[src/rtl/mips_ctrl_pkg.sv]
// Opcode map and sequencer state encoding shared by the multicycle control blocks.
package mips_ctrl_pkg;

   localparam logic [5:0] OP_ADD  = 6'd1;
   localparam logic [5:0] OP_SUB  = 6'd2;
   localparam logic [5:0] OP_ADDI = 6'd3;
   localparam logic [5:0] OP_LW   = 6'd4;
   localparam logic [5:0] OP_SW   = 6'd5;
   localparam logic [5:0] OP_AND  = 6'd6;
   localparam logic [5:0] OP_OR   = 6'd7;
   localparam logic [5:0] OP_NOR  = 6'd8;
   localparam logic [5:0] OP_BEQ  = 6'd9;
   localparam logic [5:0] OP_BNE  = 6'd10;
   localparam logic [5:0] OP_SLT  = 6'd11;
   localparam logic [5:0] OP_EOF  = 6'd12;

   typedef enum logic [2:0] {
      S_IDLE,
      S_FETCH,
      S_DECODE,
      S_EXEC,
      S_MEM,
      S_WB,
      S_HALT,
      S_ERROR
   } state_t;

   // Anything outside the defined 1..12 range retires as a no-op.
   function automatic logic is_nop(input logic [5:0] op);
      return (op == 6'd0) || (op > OP_EOF);
   endfunction

endpackage

[src/rtl/seq_wait_watchdog.sv]
// Memory-wait watchdog: counts not-ready cycles in FETCH/MEM, flags timeout combinationally.
// Latency: timeout rises in the TIMEOUT-th consecutive not-ready cycle; no backpressure.
module seq_wait_watchdog #(
   parameter int TIMEOUT = 255
) (
   input  logic clk,
   input  logic reset,
   input  logic wait_active,
   input  logic ready,
   output logic timeout
);

   localparam int W = $clog2(TIMEOUT + 1);

   logic [W-1:0] cnt;

   // Cleared outside a wait and on ready, so each FETCH/MEM visit starts from zero.
   always_ff @(posedge clk or posedge reset) begin
      if (reset)
         cnt <= '0;
      else if (!wait_active || ready)
         cnt <= '0;
      else if (!timeout)
         cnt <= cnt + 1'b1;
   end

   assign timeout = wait_active && !ready && (cnt == W'(TIMEOUT - 1));

endmodule

[src/rtl/mips_multicycle_sequencer.sv]
// Multicycle MIPS control FSM: FETCH/DECODE/EXEC/MEM/WB with Mealy step strobes, halts on eof.
// Latency ALU 4, lw 5, sw 4, branch 3, NOP 2; stalls on imem/dmem ready; SEQ_WATCHDOG_EN adds wait timeout.
module mips_multicycle_sequencer
   import mips_ctrl_pkg::*;
#(
   parameter int CNT_W       = 16,
   parameter int MEM_TIMEOUT = 255
) (
   input  logic             clk,
   input  logic             reset,
   input  logic             start,
   input  logic [5:0]       opcode,
   input  logic             branch_taken,
   input  logic             imem_ready,
   input  logic             dmem_ready,
   output logic             imem_req,
   output logic             ir_we,
   output logic             pc_we,
   output logic             pc_sel,
   output logic             dmem_req,
   output logic             dmem_we,
   output logic             reg_we,
   output logic             wb_data_sel,
   output logic             busy,
   output logic             done,
   output logic             error,
   output logic [CNT_W-1:0] instr_count
);

   state_t state, state_nxt;
   logic   timeout;

`ifdef SEQ_WATCHDOG_EN
   logic wait_active;
   logic wait_ready;

   assign wait_active = (state == S_FETCH) || (state == S_MEM);
   assign wait_ready  = (state == S_FETCH) ? imem_ready : dmem_ready;

   seq_wait_watchdog #(.TIMEOUT(MEM_TIMEOUT)) u_wait_watchdog (
      .clk         (clk),
      .reset       (reset),
      .wait_active (wait_active),
      .ready       (wait_ready),
      .timeout     (timeout)
   );

   assign error = (state == S_ERROR);
`else
   // Waits are unbounded here; the timeout term folds to a constant 0.
   assign timeout = (MEM_TIMEOUT < 0);
   assign error   = 1'b0;
`endif

   always_ff @(posedge clk or posedge reset) begin
      if (reset)
         state <= S_IDLE;
      else
         state <= state_nxt;
   end

   always_comb begin
      state_nxt   = state;
      imem_req    = 1'b0;
      ir_we       = 1'b0;
      pc_we       = 1'b0;
      pc_sel      = 1'b0;
      dmem_req    = 1'b0;
      dmem_we     = 1'b0;
      reg_we      = 1'b0;
      wb_data_sel = 1'b0;
      done        = 1'b0;
      case (state)
         S_IDLE: begin
            if (start)
               state_nxt = S_FETCH;
         end
         S_FETCH: begin
            imem_req = 1'b1;
            if (imem_ready) begin
               ir_we     = 1'b1;
               state_nxt = S_DECODE;
            end else if (timeout) begin
               state_nxt = S_ERROR;
            end
         end
         S_DECODE: begin
            if (opcode == OP_EOF) begin
               state_nxt = S_HALT;
            end else if (is_nop(opcode)) begin
               pc_we     = 1'b1;
               state_nxt = S_FETCH;
            end else begin
               state_nxt = S_EXEC;
            end
         end
         S_EXEC: begin
            if (opcode == OP_BEQ || opcode == OP_BNE) begin
               pc_we     = 1'b1;
               pc_sel    = branch_taken;
               state_nxt = S_FETCH;
            end else if (opcode == OP_LW || opcode == OP_SW) begin
               state_nxt = S_MEM;
            end else begin
               state_nxt = S_WB;
            end
         end
         S_MEM: begin
            dmem_req = 1'b1;
            dmem_we  = (opcode == OP_SW);
            if (dmem_ready) begin
               if (opcode == OP_SW) begin
                  pc_we     = 1'b1;
                  state_nxt = S_FETCH;
               end else begin
                  state_nxt = S_WB;
               end
            end else if (timeout) begin
               state_nxt = S_ERROR;
            end
         end
         S_WB: begin
            reg_we      = 1'b1;
            wb_data_sel = (opcode == OP_LW);
            pc_we       = 1'b1;
            state_nxt   = S_FETCH;
         end
         S_HALT: begin
            done = 1'b1;
         end
         default: begin
         end
      endcase
   end

   assign busy = state inside {S_FETCH, S_DECODE, S_EXEC, S_MEM, S_WB};

   // Every pc_we pulse is a retirement; the counter sticks at all-ones.
   always_ff @(posedge clk or posedge reset) begin
      if (reset)
         instr_count <= '0;
      else if (pc_we && (instr_count != {CNT_W{1'b1}}))
         instr_count <= instr_count + 1'b1;
   end

endmodule

[config.mk]
export PLATFORM = ihp-sg13g2
export DESIGN_NAME = mips_multicycle_sequencer
export DESIGN_NICKNAME = d
export VERILOG_FILES = /design/src/rtl/mips_ctrl_pkg.sv /design/src/rtl/seq_wait_watchdog.sv /design/src/rtl/mips_multicycle_sequencer.sv
export SDC_FILE = /design/constraint.sdc
export NUM_CORES = 1
export LEC_CHECK = 0
export BUFFER_PORTS_ARGS = -buffer_cell sg13g2_buf_2
export CAP_MARGIN = 20
export CORE_MARGIN = 20
export CORE_UTILIZATION = 45
export CTS_BUF_LIST = sg13g2_buf_2
export DETAILED_ROUTE_END_ITERATION = 6
export PLACE_DENSITY = 0.72
export SLEW_MARGIN = 20
export SYNTH_ARGS = -nofsm -noshare
export SYNTH_HDL_FRONTEND = slang
export SYNTH_HIERARCHICAL = 1
export SYNTH_SLANG_ARGS = --single-unit
[constraint.sdc]
create_clock -name clk -period 2.7 [get_ports clk]
set_clock_uncertainty 0.2 [all_clocks]
set_input_delay 0.135 -clock clk [delete_from_list [all_inputs] [get_ports clk]]
set_output_delay 0.135 -clock clk [all_outputs]
set_load 0.01 [all_outputs]
==> flow_summary.ini, run 1 <==
[layout]
fin_cells = 178
diodes = 0
syn2layout_area_growth_pct = 19.0
ff_latch_area_um2 = 931
final_area_mm2 = 0.00242
final_layout_size_suffix_gt1_share_pct = 23.6
n_fill_cell = 259
nets = 191
multi_input_area_um2 = 971

[global_route]
grt_max_degree = 9
grt-ovfl-total = 0
grt_pass1_wl_um = 6540
first_global_vias = 1014
antenna_found_initial = 0
track_usage_pct = 5.29

[power]
total_power_uw = 892
peakVddDrop_v = 0.00401
p_per_area_mw_per_mm2 = 368
p_leak_uw = 0.124

[yosys]
synth_warnings = 3
synth_area_mm2 = 0.00204
ys.flop_type = dfrbpq_1
yosysTopAreaCellShare_pct = 45.7
syn_inst = 134
ys_top_cells_by_area = dfrbpq_1, nor3_1, a21oi_1, nor2_1, inv_1
synth_most_common_cell = dfrbpq_1
syn_avg_cell_area_um2 = 15.2
synthesis.nets = 146
synth-seq-area-share_pct = 45.7
yosys_register_bits = 19
synth_cell_types = 26
synth.largest_area_cell = dfrbpq_1
synthTopCellsByCount = dfrbpq_1, inv_1, nor2_1, nor3_1, a21oi_1

[run_status]
status = complete, no violations

[placement]
place_hpwl_um = 3420
postPlaceCellArea_mm2 = 0.00236
numPortBuffers = 37
place_inst = 171
place_congestion = 0.515

[clocking]
h-tree-depth = 2
hold_buffers = 1
numCtsBuffers = 5
clkTransAtPathRegs_ns = 0.06
clock-root-buffer = buf_2
clk_path_buf_depth = 2
insertion_delay_ns = 0.19
cts_tree = done
cts_resized = 0
cts_setup_buffers = 0
clock-sinks = 19

[worst_setup_path]
r2r_end = instr_count[8]$_DFFE_PP0P_
cp-start-kind = flip-flop
reg2reg_depth = 6
crit_path_end_kind = flip-flop
critical_path_buf_inv_count = 0
reg2reg_setup_slack_ns = 1.06
r2r-start = instr_count[0]$_DFFE_PP0P_
crit_cells = 6
crit_slowest_cell = nand4_1
max_stage_delay_ns = 0.25
crit_top_cell = nor3_1
required_ns = 2.57
worst-path-max-fanout = 7
path_class = reg -> reg
crit_chain = nand4_1 > nor3_1 > nand2b_1 > o21ai_1 > nor3_1 > xor2_1
worstSetupEndpoint = instr_count[8]$_DFFE_PP0P_
cp.arrival_ns = 1.52
cp-startpoint = instr_count[0]$_DFFE_PP0P_
path_delay_family = simple AND/OR/NAND/NOR gates

[detailed_routing]
ant_nets = 0
wl_metal4_um = 68
via_per_inst = 5.84
drc = 0
metal2_length_um = 2580
wl_um = 4160
drtPass1Iterations = 4
drtIter0Drc = 104
wl_metal3_um = 1520
vias = 1040
detail_route.wl_per_cell_um = 23.4

[run]
cap_viol_max_count = 0

[floorplan]
start_util_pct = 47.5
core_area_mm2 = 0.00429
rows = 17
die_x_um = 107
fp.dieH_um = 107
tapCellCount = 0
num_io_pins = 39
dieArea_mm2 = 0.0115

[sta]
setup_viol = 0
max_freq_mhz = 609
period_needed_ns = 1.64
hold_viol = 0
hold_ws_ns = 0.0400
rsz0062_at_grt = false
slew_violations = 0
relSlewSlack_pct = 86.2
fin_tns_setup_ns = 0
worst_slew_pin_slew_ns = 0.347
drv_fanout = 0
post-route-period-util_pct = 60.8

[hold_path]
hold_path.class = in -> reg
==> cell type report <==
class                      count  area share, %
multi-input combinational     95           40.0
sequential                    19           38.4
timing repair buffer          43           16.0
inverter                      14           3.14
clock buffer                   5           1.87
tie                            1          0.299
clock inverter                 1          0.225
==> worst reg2reg max path, stage delays in order, from the launching register on <==
cell and delay, ns:
dfrbpq_1 0.24, nand4_1 0.25, nor3_1 0.25, nand2b_1 0.17
o21ai_1 0.20, nor3_1 0.11, xor2_1 0.11
==> layer usage <==
metal / up-vias / part of all wire (%) / global-route usage, %
Metal3: 21 / 36 / 7.22
Metal4: 0 / 1.6 / 0.131
Metal5: - / 0 / 0
Metal2: 461 / 62 / 14.8
Metal1: 558 / - / -
==> power by group <==
| group | internal [µW] | switching [µW] | total [µW] |
|---|---|---|---|
| Sequential | 474 | 43.7 | 517 |
| Clock | 37.9 | 59.0 | 97.0 |
| Combinational | 120 | 157 | 278 |
| Total | 631 | 260 | 892 |
==> how the worst min path moves through the flow <==
stage	end	start	slack, ns	cells past startpoint
after global placement	instr_count[3]$_DFFE_PP0P_	instr_count[3]$_DFFE_PP0P_	0.08	1
after CTS	state[0]$_DFFE_PP0P_	start	0.04	5
after detailed placement	instr_count[3]$_DFFE_PP0P_	instr_count[3]$_DFFE_PP0P_	0.08	1
final	state[0]$_DFFE_PP0P_	start	0.04	5
after floorplan	instr_count[3]$_DFFE_PP0P_	instr_count[3]$_DFFE_PP0P_	0.09	1
after global routing	state[0]$_DFFE_PP0P_	opcode[3]	0.06	4
==> state kept, by name, indices dropped and copies added, names as in the netlist <==
register and cells:
instr_count 16, state 3
==> metrics by stage <==
stage / setup slack [ns] / util [%]
4_1_cts: 1.06 / 56.5
5_1_grt: 0.899 / 56.5
3_3_place_gp: 1.11 / 55.0
2_1_floorplan: 1.26 / -
3_5_place_dp: 1.01 / 55.0
6_report: 1.06 / 56.5
==> kinds of logic after synthesis <==
logic type	Yosys count	synth area share, %
DFF	19	45.7
other	1	0.356
AOI/OAI and AO/OA	22	10.6
and+or+nand+nor	60	27.1
xor gates and xnor gates	9	6.41
muxes	4	3.56
buffers and inverters	19	6.32
==> placed cells by master (no fill, tap or decap), drive strengths merged, types with 4 or more instances in the layout <==
master and count:
buf 47, dfrbpq 19, inv 15, nor3 11, nor2 11, a21oi 10
nand2 8, o21ai 7, and2 6, xor2 5, nand4 5, xnor2 4
mux2 4
Power figures use the tool's default switching activity.
==> run 2: changes to the inputs <==
PLACE_DENSITY = 0.74   (was 0.72)
clock period = 1.4 ns   (was 2.7 ns; I/O delays follow)
==> run 2 against run 1 <==
Effect of this change: clock-buffer cell count unchanged; clock power increased by 97%; hold slack improved by 0.0011 ns; critical path depth did not move; critical path type unchanged; critical endpoint is now instr_count[12]$_DFFE_PP0P_; register-to-register slack got worse by 1.0 ns; power rose by 110%; setup slack worse by 1.0 ns; non-clock buffer count up 30; maximum frequency is 21% higher.
==> flow_summary.ini, run 2 (same netlist as run 1, synthesis figures left out) <==
[floorplan]
die_x_um = 107
dieArea_mm2 = 0.0115
rows = 17
num_io_pins = 39
start_util_pct = 47.5
fp.dieH_um = 107
core_area_mm2 = 0.00429
tapCellCount = 0

[sta]
setup_viol = 0
rsz0062_at_grt = true
max_freq_mhz = 736
worst_slew_pin_slew_ns = 0.232
period_needed_ns = 1.36
hold_viol = 0
drv_fanout = 0
post-route-period-util_pct = 97.1
slew_violations = 0
fin_tns_setup_ns = 0
relSlewSlack_pct = 90.8

[power]
pwr-share-comb_pct = 36.4
p_int_uw = 1310
p_seq_share_pct = 53.3
netSwitchingPower_uw = 539
pwr-share-clk_pct = 10.3
swShare_pct = 29.2
p_per_area_mw_per_mm2 = 672
peakVddDrop_v = 0.00647
p_leak_uw = 0.111
total_power_uw = 1850

[clocking]
numCtsBuffers = 5
clock-sinks = 19
cts_setup_buffers = 0
h-tree-depth = 2
cts_tree = done
clock-root-buffer = buf_2
insertion_delay_ns = 0.20
clk_path_buf_depth = 2
clkTransAtPathRegs_ns = 0.05

[layout]
diodes = 0
largest_register = instr_count
final_cell_mix = buf_2, buf_1, inv_1, dfrbpq_1, nor2_1
top_regs = instr_count x16, state x3
largest_register_ffs = 16
nets = 221
n_fill_cell = 234
final_layout_size_suffix_gt1_share_pct = 26.4
final_util_pct = 64.1
layout_commonest_cell = buf_2
syn2layout_area_growth_pct = 34.8
final_area_mm2 = 0.00275

[hold_path]
hold_path.class = in -> reg

[placement]
postPlaceCellArea_mm2 = 0.00255
place_hpwl_um = 3690
place_congestion = 0.509
numPortBuffers = 37

[worst_setup_path]
crit_path_end_kind = flip-flop
path_class = reg -> reg
cp-start-kind = flip-flop
critical_path_buf_inv_count = 1
required_ns = 1.28
worst-path-max-fanout = 4
max_stage_delay_ns = 0.20
path_delay_family = simple AND/OR/NAND/NOR gates
crit_slowest_cell = dfrbpq_1
crit_chain = nand4_1 > nor3_2 > buf_2 > o21ai_1 > nor2b_1 > mux2_1
cp.arrival_ns = 1.24

[global_route]
grt-ovfl-total = 0
grt_max_degree = 9
track_usage_pct = 5.74
antenna_found_initial = 0
first_global_vias = 1149
grt_pass1_wl_um = 7160

[detailed_routing]
drc = 0
detail_route.wl_per_cell_um = 22.0
vias = 1143
via_per_inst = 5.50
drtPass1Iterations = 4
drtIter0Drc = 67
wl_um = 4570
ant_nets = 0

[run]
cap_viol_max_count = 0

[run_status]
status = complete, no violations
-- run 2: worst reg2reg max path: cells and delay by family (launching register included) --
family | cells | stage delay [ns]
buffers and inverters | 1 | 0.11
AOI/OAI and AO/OA | 1 | 0.12
DFF | 1 | 0.20
muxes | 1 | 0.18
and+or+nand+nor | 3 | 0.44
-- run 2: metal layers --
metal,up-vias,GRT usage [%],part of all wire (%),wire length (µm)
Metal1,620,-,-,-
Metal2,502,16.1,62,2840
Metal3,21,7.93,36,1640
Metal4,0,0,1.9,87
Metal5,-,0,0,0
-- run 2: final timing paths --
kind / start / to / slack [ns] / cells after the start
hold reg to reg: instr_count[10]$_DFFE_PP0P_ / instr_count[10]$_DFFE_PP0P_ / 0.12 / 2
setup reg to reg: instr_count[7]$_DFFE_PP0P_ / instr_count[12]$_DFFE_PP0P_ / 0.04 / 6
max in group asynchronous: reset / instr_count[12]$_DFFE_PP0P_ / 0.35 / 4
hold / removal: opcode[5] / state[1]$_DFFE_PP0P_ / 0.04 / 5
setup / recovery: instr_count[7]$_DFFE_PP0P_ / instr_count[12]$_DFFE_PP0P_ / 0.04 / 6
min in group asynchronous: reset / instr_count[2]$_DFFE_PP0P_ / 0.34 / 3
-- run 2: area by class of cell --
cell class              count  area [µm²]  share of cell area (%)
clock inverters             1        5.44                   0.198
flip-flops and latches     19         940                    34.2
inverters                  14        76.2                    2.77
multi-input cells          95        1000                    36.5
tie cells                   1        7.26                   0.264
repair buffers             73         670                    24.4
clock buffers               5        45.4                    1.65
-- run 2: repair_timing --
item,4_1_cts,5_1_grt
gates resized for setup,0,13
hold endpoints to repair,6,0
hold buffers,5,0
endpoints found under the setup margin,0,15
-- run 2: per-stage QoR --
stage | setup slack [ns] | hold slack, ns | std cells
after floorplan | 0.00696 | 0.0127 | 134
after global placement | -0.0206 | 0.0921 | 197
after detailed placement | -0.0891 | 0.110 | 197
after CTS | 0.0108 | 0.0441 | 208
after global routing | -0.0109 | 0.0469 | 208
final | 0.0408 | 0.0411 | 208
-- run 2: power by group through the flow --
stage	combinational [µW]	clock, µW	sequential [µW]
5_1_grt	740	210	993
4_1_cts	640	190	976
3_3_place_gp	615	0	984
2_1_floorplan	346	0	1000
3_5_place_dp	626	0	988
6_report	671	191	984
